**config.mk**
```make
export PLATFORM = asap7
export DESIGN_NAME = sn_decode_flat
export DESIGN_NICKNAME = d
export VERILOG_FILES = /design/src/rtl/sn_decode_if.sv /design/src/rtl/sn_decode.sv /design/src/flat_wrapper.sv
export SDC_FILE = /design/constraint.sdc
export NUM_CORES = 1
export LEC_CHECK = 0
export ABC_AREA = 1
export ABC_CLOCK_PERIOD_IN_PS = 360
export CAP_MARGIN = 30
export CORE_MARGIN = 1
export CORE_UTILIZATION = 50
export CORNER = TC
export DETAILED_ROUTE_END_ITERATION = 8
export DONT_BUFFER_PORTS = 1
export PLACE_DENSITY = 0.66
export SYNTH_ARGS = -nofsm -noshare
export SYNTH_HDL_FRONTEND = slang
export SYNTH_SLANG_ARGS = --single-unit
```
**constraint.sdc**
```tcl
# times in ps, capacitances in fF
create_clock -name clk -period 360 [get_ports clk]
set_input_delay 72 -clock clk [delete_from_list [all_inputs] [get_ports clk]]
set_output_delay 72 -clock clk [all_outputs]
set_load 5 [all_outputs]
```
**src/rtl/sn_decode_if.sv**
```systemverilog
// Register-bus and stream interface of the stochastic-to-binary decoder.
// The master side drives stream bits and bus writes; the slave side is the decoder.
interface sn_decode_if;
  logic        en;
  logic        sn_in_p;
  logic        sn_in_n;
  logic [31:0] data_in;
  logic        len_we;
  logic        start;
  logic        busy;
  logic        done;
  logic [31:0] result;
  logic        result_valid;

  modport master (
    output en, sn_in_p, sn_in_n, data_in, len_we, start,
    input  busy, done, result, result_valid
  );

  modport slave (
    input  en, sn_in_p, sn_in_n, data_in, len_we, start,
    output busy, done, result, result_valid
  );
endinterface

```
**src/rtl/sn_decode.sv**
```systemverilog
// Stochastic-to-binary decoder: accumulates a programmed number of stream bits into a
// signed 32-bit result using unipolar (0), bipolar (1) or two-line (2) encoding.
module sn_decode #(
  parameter logic [1:0] Mode = 2'd0
) (
  input logic       clk,
  input logic       rst_n,
  sn_decode_if.slave bus
);

  typedef enum logic [1:0] {StIdle, StRun, StFin} state_e;

  state_e             state_q, state_d;
  logic        [30:0] len_q, len_d;
  logic        [30:0] rem_q, rem_d;
  logic signed [31:0] acc_q, acc_d;
  logic signed [31:0] result_q, result_d;
  logic               valid_q, valid_d;
  logic signed [31:0] step;

  // Bit 31 of the length write is reserved.
  logic unused_data_msb;
  assign unused_data_msb = bus.data_in[31];

  // Signed contribution of the current stream bit.
  always_comb begin
    step = '0;
    case (Mode)
      2'd0: step = {31'd0, bus.sn_in_p};
      2'd1: step = bus.sn_in_p ? 32'sd1 : -32'sd1;
      2'd2: begin
        if (bus.sn_in_p && !bus.sn_in_n) begin
          step = 32'sd1;
        end else if (bus.sn_in_n && !bus.sn_in_p) begin
          step = -32'sd1;
        end
      end
      default: step = '0;
    endcase
  end

  always_comb begin
    state_d  = state_q;
    len_d    = len_q;
    rem_d    = rem_q;
    acc_d    = acc_q;
    result_d = result_q;
    valid_d  = valid_q;

    if (bus.len_we) begin
      len_d = bus.data_in[30:0];
    end

    unique case (state_q)
      StIdle: begin
        if (bus.start) begin
          // The old length is captured even when a length write lands in the same cycle.
          rem_d   = len_q;
          acc_d   = '0;
          valid_d = 1'b0;
          state_d = (len_q != '0) ? StRun : StFin;
        end
      end
      StRun: begin
        if (bus.en) begin
          acc_d = acc_q + step;
          rem_d = rem_q - 31'd1;
          if (rem_q == 31'd1) begin
            state_d = StFin;
          end
        end
      end
      StFin: begin
        result_d = acc_q;
        valid_d  = 1'b1;
        state_d  = StIdle;
      end
      default: state_d = StIdle;
    endcase
  end

  always_ff @(posedge clk or negedge rst_n) begin
    if (!rst_n) begin
      state_q  <= StIdle;
      len_q    <= '0;
      rem_q    <= '0;
      acc_q    <= '0;
      result_q <= '0;
      valid_q  <= 1'b0;
    end else begin
      state_q  <= state_d;
      len_q    <= len_d;
      rem_q    <= rem_d;
      acc_q    <= acc_d;
      result_q <= result_d;
      valid_q  <= valid_d;
    end
  end

  assign bus.busy         = (state_q == StRun);
  assign bus.done         = (state_q == StFin);
  assign bus.result       = result_q;
  assign bus.result_valid = valid_q;

endmodule

```
**src/flat_wrapper.sv**
```systemverilog
// flat-port wrapper written by rule: the top's interface ports become plain ports
module sn_decode_flat 
#(
  parameter logic [1:0] Mode = 2'd0
)
  (clk, rst_n, bus_en, bus_sn_in_p, bus_sn_in_n, bus_data_in, bus_len_we, bus_start, bus_busy, bus_done, bus_result, bus_result_valid);
  sn_decode_if bus_i ();
  input logic clk;
  input logic rst_n;
  input wire logic [$bits(bus_i.en)-1:0] bus_en;
  input wire logic [$bits(bus_i.sn_in_p)-1:0] bus_sn_in_p;
  input wire logic [$bits(bus_i.sn_in_n)-1:0] bus_sn_in_n;
  input wire logic [$bits(bus_i.data_in)-1:0] bus_data_in;
  input wire logic [$bits(bus_i.len_we)-1:0] bus_len_we;
  input wire logic [$bits(bus_i.start)-1:0] bus_start;
  output wire logic [$bits(bus_i.busy)-1:0] bus_busy;
  output wire logic [$bits(bus_i.done)-1:0] bus_done;
  output wire logic [$bits(bus_i.result)-1:0] bus_result;
  output wire logic [$bits(bus_i.result_valid)-1:0] bus_result_valid;
  assign bus_i.en = bus_en;
  assign bus_i.sn_in_p = bus_sn_in_p;
  assign bus_i.sn_in_n = bus_sn_in_n;
  assign bus_i.data_in = bus_data_in;
  assign bus_i.len_we = bus_len_we;
  assign bus_i.start = bus_start;
  assign bus_busy = bus_i.busy;
  assign bus_done = bus_i.done;
  assign bus_result = bus_i.result;
  assign bus_result_valid = bus_i.result_valid;
  sn_decode #(.Mode(Mode)) u_core (.clk(clk), .rst_n(rst_n), .bus(bus_i));
endmodule
```
==> results of run 1 <==
## state kept, by name (all words and copies together), names as in the netlist
signal / flops
u_core.acc_q: 32
u_core.rem_q: 31
u_core.bus.result_valid: 1
u_core.len_q: 31
u_core.state_q: 2
u_core.bus.result: 32
## worst register-to-register path, stage by stage (launching register included)
cell and delay [ps]:
DFFASRHQNx1 71, BUFx3 30, NAND2x1 22, AOI21x1 41, NAND2x2 37, NOR2x2 21, NAND2x2 24, NOR2x2 21
NAND2x1 20, INVx1 13, NOR2x1 12
## per-layer routing
layer / vias up / share of wire (%) / global-route usage [%]
M1: 3105 / - / -
M2: 4549 / 45 / 26.4
M3: 444 / 44 / 16.7
M4: 40 / 9.5 / 2.35
M5: 0 / 1.2 / 1.49
M6: 0 / 0 / 0
M7: - / 0 / 0
## cell type report
cell class,instances,area [µm²]
inverters,120,5.32
fillers,1286,95.0
clock buffers,21,4.02
well taps,112,3.27
repair buffers,83,6.78
tie cells,129,5.64
flip-flops and latches,129,48.9
multi-input cells,616,61.0
clock inverters,10,1.12
## synth_stat cells, drive strengths merged, types with 4 or more instances
cell / instances / area, µm²
DFFASRHQN: 129 / 48.9
OAI21: 45 / 5.25
OR2: 4 / 0.350
AO21: 82 / 7.17
AND3: 23 / 2.14
OAI22: 5 / 0.729
AND4: 9 / 0.919
AND2: 28 / 2.51
AOI21: 27 / 3.15
NOR2: 185 / 16.5
AOI22: 6 / 0.875
NAND3: 18 / 3.15
BUF: 31 / 2.42
OA21: 19 / 1.94
NOR3: 13 / 2.08
NAND2: 138 / 12.4
INV: 120 / 5.31
## stage by stage
step | util [%] | power [mW] | setup slack [ps] | hold WS [ps]
6_report | 58.9 | 1.84 | 13.2 | 1.59
3_3_place_gp | 54.5 | 1.38 | 36.3 | 55.6
4_1_cts | 58.8 | 1.84 | 1.88 | 4.20
3_5_place_dp | 54.5 | 1.38 | 33.4 | 54.8
5_1_grt | 58.9 | 1.91 | 0.458 | 2.74
2_1_floorplan | - | 1.29 | 71.3 | 50.8
## layout by cell type, fill, tap and decap left out, types with 3 or more instances in the layout
cell and instances:
BUFx3 14, AND2x2 27, NOR3x1 13, AO32x1 3
AOI22x1 6, OA21x2 19, TIEHIx1 129, NAND2x1 133
NAND3x1 16, BUFx2 64, NOR2x1 179, DFFASRHQNx1 129
INVx1 117, OR2x2 4, XOR2x2 3, NOR2x2 6
BUFx6f 4, AOI21x1 27, NAND2x2 5, AO21x1 82
OAI22x1 5, INVx3 3, OAI21x1 45, INVx4 4
AND3x1 21, AND4x1 9, BUFx10 19, OR3x1 3
## cell families (layout without fill, tap and decap cells)
family / Yosys count / in the layout / share of synthesized area [%]
compound gates: 191 / 191 / 17.1
xor+xnor: 3 / 3 / 0.409
buf+inv: 151 / 234 / 6.57
flops: 129 / 129 / 41.6
other cells: 1 / 129 / 0.0372
simple gates: 422 / 422 / 34.4
## power groups by stage
stage / registers (mW) / logic (mW) / clock network [mW]
2_1_floorplan: 0.560 / 0.728 / 0
3_3_place_gp: 0.574 / 0.804 / 0
3_5_place_dp: 0.574 / 0.809 / 0
4_1_cts: 0.566 / 0.838 / 0.435
5_1_grt: 0.574 / 0.883 / 0.451
6_report: 0.566 / 0.841 / 0.430
## worst min-delay path by stage
stage,start,endpoint,slack [ps],cells after the start
6_report,rst_n,u_core.bus.result[26],2,2
5_1_grt,bus_sn_in_p,u_core.acc_q[0],3,2
4_1_cts,bus_start,u_core.bus.result_valid,4,2
3_5_place_dp,rst_n,u_core.bus.result[26],55,0
3_3_place_gp,rst_n,u_core.bus.result[26],56,0
2_1_floorplan,rst_n,u_core.acc_q[0],51,0
## repair_timing
item                                   4_1_cts  5_1_grt
setup endpoints to repair                    1        1
hold buffers                                63        1
pin swaps                                    0        0
endpoints found under the hold margin      160        2
setup buffers                                1        0
==> results.rst, run 1 <==
.. list-table::
   :header-rows: 1

   * - Metric
     - Value
   * - Run status
     - complete, no violations
   * - Worst reg2reg endpoint
     - u_core.acc_q[18]
   * - Classification of the worst setup path
     - flip-flop to output port
   * - Max Clk Rate
     - 2.88 GHz
   * - Fraction of power consumed by the clock network
     - 23.4%
   * - Remaining Overflow, GRT
     - 0
   * - Number of placed I/O pins
     - 74
   * - Number of levels in the clock H-tree
     - 4
   * - Remaining max-slew budget at the tightest pin
     - 11.2%
   * - Critical path depth in cells
     - 5
   * - Clock sink count
     - 129
   * - Num CTS Buffers
     - 17
   * - Global-route wire length before repair
     - 3700 µm
   * - Register share of total power
     - 30.8%
   * - Internal power
     - 1.01 mW
   * - Arrival time reported for the critical path endpoint
     - 275 ps
   * - Number of max-capacitance violations reported
     - 0
   * - Count of standard-cell rows
     - 56
   * - Final Hold Violating Endpoints
     - 0
   * - Top_reg_cell synth
     - DFFASRHQNx1
   * - Total length of routed M3 wires
     - 1020 µm
   * - Netlist area before placement
     - 118 µm²
   * - DRT iter0 DRCs
     - 229
   * - Cell area after layout
     - 136 µm²
   * - Clock insertion delay at the later pin of the skew report
     - 84 ps
   * - Crit path required time
     - 288 ps
   * - Crit end category
     - output port
   * - Synthesis-to-layout area growth
     - 15.6%
   * - M4 wirelength from detailed routing
     - 221 µm
   * - Detailed-route vias per instance
     - 6.67
   * - Power dissipated by switching net loads
     - 0.828 mW
   * - First-pass detailed-route iteration total
     - 4
   * - Crit-path max cell delay
     - 71 ps
   * - Final HPWL DP
     - 1690 µm
   * - Top fanout value on the critical path
     - 19
   * - Die outline height
     - 17.3 µm
   * - Core box area
     - 231 µm²
   * - Clock tree from TritonCTS
     - done
   * - Portion of the clock cycle consumed by the worst path in the final layout
     - 96.3%
   * - Count of cells along the worst register-to-register path
     - 10
   * - Count of synthesis-stage warnings from yosys
     - 1
   * - Final setup fails
     - 0
   * - Tot GR Track Use
     - 9.47%
   * - Start point of the critical path
     - u_core.state_q[0]
   * - Max Slew Vio Count
     - 0
   * - Maximum ir drop on the vdd rail
     - 4.44 mV
   * - Switching fraction of total power
     - 45.1%
   * - Placer Congestion
     - 0.557
   * - TNS Setup
     - 0 ps
   * - Worst Hold Class
     - primary input to async pin
   * - Initial core utilization
     - 50.9%
   * - Areal power density over the cells
     - 13500 nW/µm²
   * - Post-placement cell area
     - 126 µm²
   * - Routed wire per std cell
     - 1.91 µm
   * - Placed Instances
     - 1124
   * - Nets
     - 1135
   * - Register-to-register setup slack
     - 27 ps
   * - Number of buffers and inverters on the critical path
     - 4
   * - RSZ-0062 raised after global routing
     - no
   * - Root Buffer
     - BUFx4
   * - Distinct cell type count after synthesis
     - 34
   * - Flops & latches, synth
     - 129
   * - Fraction of layout cells with a size suffix above 1
     - 16.8%
   * - M2 layer wirelength in the final routing
     - 1050 µm
   * - Critical path endpoint
     - bus_busy
   * - Mean cell area of the mapped netlist
     - 0.131 µm²
   * - Number of diodes added for antenna fixing
     - 0
   * - Combinational share of power
     - 45.8%
   * - Vias in the first global route
     - 7302
   * - Sequence of cells on the critical path
     - INVx4, BUFx3, NAND2x1, INVx1, BUFx10
   * - # DRC
     - 0
   * - Crit path max-delay family
     - buffers and inverters
   * - Longest Clk Path Bufs
     - 2
   * - Non-Filler Instances
     - 1220
   * - Die Area
     - 301 µm²
   * - Synth async-reset ratio
     - 100%
   * - Total number of vias
     - 8138
   * - Startpoint types
     - flip-flop
   * - Fin crit period
     - 347 ps
   * - Proportion of synthesized chip area in sequential cells
     - 41.6%
   * - Worst reg2reg startpoint
     - u_core.state_q[0]
   * - Actual transition at the worst max-transition pin
     - 284 ps
   * - Horizontal die dimension
     - 17.3 µm
   * - DRT Wirelength
     - 2330 µm
   * - Worst-path clk slew
     - 18 ps
   * - Number of buffer cells added on primary ports
     - 0
   * - Cell with the biggest individual delay on the critical path
     - DFFASRHQNx1
   * - Number of routed nets with antenna violations
     - 0
   * - Reported leakage power
     - 86.5 nW
   * - Post-synthesis instance total
     - 897
   * - Worst Skew
     - 6.31 ps
   * - Pin count of the biggest net entering global routing
     - 130
Note: power is estimated with default switching activity, not from simulation.
==> inputs of run 2 (changes only) <==
--- a/config.mk
+++ b/config.mk
@@ -5,7 +5,6 @@
 export SDC_FILE = /design/constraint.sdc
 export NUM_CORES = 1
 export LEC_CHECK = 0
-export ABC_AREA = 1
 export ABC_CLOCK_PERIOD_IN_PS = 360
 export CAP_MARGIN = 30
 export CORE_MARGIN = 1
==> results.rst, run 2 <==
.. list-table::
   :header-rows: 1

   * - Metric
     - Value
   * - Top fanout value on the critical path
     - 8 (-11)
   * - Maximum ir drop on the vdd rail
     - 3.43 mV (-23%)
   * - Yosys top cell area share
     - 49.9% (+8.4 points)
   * - Post-synthesis instance total
     - 659 (-27%)
   * - Combinational share of power
     - 22.6% (-23 points)
   * - Distinct cell type count after synthesis
     - 33 (-2.9%)
   * - RSZ-0062 raised after global routing
     - no
   * - Clock insertion delay at the later pin of the skew report
     - 84 ps (about the same)
   * - M4 wirelength from detailed routing
     - 156 µm (-29%)
   * - Internal power
     - 0.798 mW (-21%)
   * - Routed wire per std cell
     - 2.00 µm (+4.8%)
   * - DRT iter0 DRCs
     - 223 (-2.6%)
   * - Clock sink count
     - 129 (unchanged)
   * - Startpoint types
     - flip-flop
   * - Number of routed nets with antenna violations
     - 0 (unchanged)
   * - Count of synthesis-stage warnings from yosys
     - 1 (unchanged)
   * - Arrival time reported for the critical path endpoint
     - 407 ps (+132 ps)
   * - Run status
     - complete, no violations
   * - Reported leakage power
     - 89.7 nW (+3.7%)
   * - Fraction of layout cells with a size suffix above 1
     - 24.9% (+8.1 points)
   * - Netlist area before placement
     - 97.9 µm² (-17%)
   * - Root Buffer
     - BUFx4
   * - Fraction of power consumed by the clock network
     - 38.9% (+16 points)
   * - Filler instances
     - 993 (-23%)
   * - Final setup fails
     - 0 (unchanged)
   * - Switching fraction of total power
     - 30.3% (-15 points)
   * - Horizontal die dimension
     - 16.0 µm (-7.7%)
   * - Clock tree from TritonCTS
     - done
   * - Library cell occupying the most area in the post-synthesis netlist
     - DFFASRHQNx1
   * - DRT Wirelength
     - 1940 µm (-17%)
   * - # DRC
     - 0 (unchanged)
   * - Final HPWL DP
     - 1340 µm (-21%)
   * - Number of buffer cells added on primary ports
     - 0 (unchanged)
   * - TNS Setup
     - 0 ps (unchanged)
   * - Synthesis-to-layout area growth
     - 19.1%
   * - Synth async-reset ratio
     - 100% (unchanged)
   * - Worst hold start
     - bus_start
   * - Most frequent cells after synthesis
     - DFFASRHQNx1 (129), INVx1 (69), AO21x1 (53), OA21x2 (51), NOR2x1 (43)
   * - Crit path required time
     - 419 ps (+131 ps)
   * - Worst Skew
     - 6.27 ps (-0.0473 ps)
   * - Die Area
     - 256 µm² (-15%)
   * - Sequence of cells on the critical path
     - BUFx3, AND2x4, AOI21x1, OR5x1, OR5x2, OR3x1, AOI21x1
   * - Actual transition at the worst max-transition pin
     - 232 ps (-51.7 ps)
   * - Worst slack on hold paths
     - 6.52 ps (+4.93 ps)
   * - Longest Clk Path Bufs
     - 2 (unchanged)
   * - Worst Hold Class
     - primary input to flip-flop
   * - Library cell with the highest instance count after synthesis
     - DFFASRHQNx1
   * - M2 layer wirelength in the final routing
     - 696 µm (-34%)
   * - Global-route wire length before repair
     - 3170 µm (-14%)
   * - Fin crit period
     - 347 ps (+0.613 ps)
   * - Pin count of the biggest net entering global routing
     - 130 (unchanged)
   * - Vias in the first global route
     - 6500 (-11%)
   * - Hold depth
     - 2
   * - Max Clk Rate
     - 2.88 GHz (-0.18%)
   * - Register-to-register setup slack
     - 13 ps (-15 ps)
   * - Most frequent cells in the layout
     - DFFASRHQNx1 (129), TIEHIx1 (129), INVx1 (68)
   * - Max Slew Vio Count
     - 0 (unchanged)
   * - Areal power density over the cells
     - 9810 nW/µm² (-27%)
   * - Worst reg2reg startpoint
     - u_core.state_q[0]
   * - Count of cells along the worst register-to-register path
     - 7 (-3)
   * - Cell with the most instances on the worst path
     - AOI21x1
   * - Power dissipated by switching net loads
     - 0.346 mW (-58%)
   * - Tot GR Track Use
     - 9.34% (-0.13 points)
   * - Total length of routed M3 wires
     - 1030 µm (+0.59%)
   * - Num CTS Buffers
     - 17 (unchanged)
   * - Final Hold Violating Endpoints
     - 0 (unchanged)
   * - Remaining Overflow, GRT
     - 0 (unchanged)
   * - Classification of the worst setup path
     - flip-flop to flip-flop
   * - Number of levels in the clock H-tree
     - 4 (unchanged)
   * - Worst-path clk slew
     - 15 ps (-3 ps)
   * - Cell with the biggest individual delay on the critical path
     - OR5x2
   * - Number of placed I/O pins
     - 74 (unchanged)
   * - Crit end category
     - flip-flop
   * - Portion of the clock cycle consumed by the worst path in the final layout
     - 96.5% (+0.17 points)
   * - Crit-path max cell delay
     - 77 ps (+6 ps)
   * - Flops & latches, synth
     - 129 (unchanged)
   * - Detailed-route vias per instance
     - 7.24 (+8.5%)
   * - Initial core utilization
     - 51.1% (+0.14 points)
   * - Register share of total power
     - 38.6% (+7.8 points)
   * - Worst reg2reg endpoint
     - u_core.acc_q[27]
   * - Mean cell area of the mapped netlist
     - 0.149 µm² (+13%)
   * - Number of diodes added for antenna fixing
     - 0 (unchanged)
   * - Die outline height
     - 16.0 µm (-7.7%)
   * - Largest cells by area after synthesis
     - DFFASRHQNx1 (50%), OA21x2 (5.3%), AO21x1 (4.7%)
   * - Nets
     - 897 (-21%)
   * - First-pass detailed-route iteration total
     - 4 (unchanged)
   * - Core box area
     - 192 µm² (-17%)
   * - Number of max-capacitance violations reported
     - 0 (unchanged)
   * - Total number of vias
     - 7027 (-14%)
   * - Hold path endpoint
     - u_core.bus.result_valid
   * - Proportion of synthesized chip area in sequential cells
     - 49.9% (+8.4 points)
   * - Remaining max-slew budget at the tightest pin
     - 27.4% (+16 points)
   * - Count of standard-cell rows
     - 51 (-8.9%)
   * - Top_reg_cell synth
     - DFFASRHQNx1
   * - Placer Congestion
     - 0.558 (+0.18%)
## run 2: cell types whose count changed after synthesis, moves of 12 or more
cell and change:
OAI21x1 -19, NAND3x1 -16, NAND2x1 -93, OR3x1 +23, AO32x1 +14, BUFx2 +14
AND5x1 +12, OA21x2 +32, NOR2x1 -136, INVx1 -49, AOI21x1 -17, AO21x1 -29
AND4x1 +17
## run 2: what timing repair did
item / CTS / global route
pin swaps: 0 / 0
hold buffers: 60 / 1
hold endpoints to repair: 160 / 29
setup buffers: 1 / 0
cloned: 0 / 0
setup endpoints to repair: 1 / 2
## run 2: kinds of logic (layout without fill, tap and decap cells)
| family | count (synthesis) | in the layout | share of synthesized area [%] |
|---|---|---|---|
| simple gates | 222 | 222 | 21.3 |
| compound gates | 189 | 189 | 21.1 |
| flops | 129 | 129 | 49.9 |
| buf+inv | 110 | 192 | 6.27 |
| xor+xnor | 8 | 8 | 1.31 |
| other cells | 1 | 129 | 0.0447 |
## run 2: how the worst max path moves through the flow
stage	from	end
global placement	u_core.state_q[0]	u_core.acc_q[27]
finish	u_core.state_q[0]	u_core.acc_q[27]
CTS	u_core.state_q[0]	bus_busy
floorplan	u_core.acc_q[1]	u_core.acc_q[17]
detailed placement	u_core.state_q[0]	u_core.acc_q[27]
global route	u_core.state_q[0]	u_core.acc_q[27]
## run 2: critical path, delay by kind of cell (launching register included)
kind	cells	cell delay (ps)
buffers and inverters	1	27
and+or+nand+nor	4	208
AOI/OAI and AO/OA	2	23
DFF	1	64
## run 2: layer usage
| layer | vias to the layer above | track usage [%] | share of wire [%] |
|---|---|---|---|
| M2 | 3975 | 20.5 | 36 |
| M5 | 0 | 2.62 | 2.9 |
| M1 | 2596 | - | - |
| M7 | - | 0 | 0 |
| M6 | 0 | 0 | 0 |
| M4 | 52 | 2.53 | 8.0 |
| M3 | 404 | 19.9 | 53 |
## run 2: cell type report
type | count | area [µm²] | area share [%]
inverter | 70 | 3.09 | 2.65
multi-input combinational | 419 | 42.9 | 36.8
sequential | 129 | 48.9 | 41.9
tie | 129 | 5.64 | 4.84
clock buffer | 24 | 4.67 | 4.00
timing repair buffer | 92 | 7.96 | 6.83
clock inverter | 6 | 0.496 | 0.425
tap | 102 | 2.97 | 2.55
## run 2: through the flow
| stage | std cells | utilization, % | area (µm²) | worst slack, ps | power (mW) |
|---|---|---|---|---|---|
| 2_1_floorplan | 787 | - | 104 | 32.4 | 0.630 |
| 3_3_place_gp | 878 | 55.4 | 106 | 19.9 | 0.674 |
| 3_5_place_dp | 878 | 55.4 | 106 | 17.2 | 0.679 |
| 4_1_cts | 969 | 60.5 | 116 | 4.42 | 1.14 |
| 5_1_grt | 971 | 60.8 | 117 | 2.50 | 1.18 |
| 6_report | 971 | 60.8 | 117 | 12.6 | 1.14 |
## run 2: power by group through the flow
stage | registers [mW] | logic [mW] | clock network (mW)
CTS | 0.441 | 0.255 | 0.448
global route | 0.444 | 0.270 | 0.461
finish | 0.441 | 0.258 | 0.445
floorplan | 0.456 | 0.174 | 0
global placement | 0.447 | 0.228 | 0
detailed placement | 0.448 | 0.231 | 0
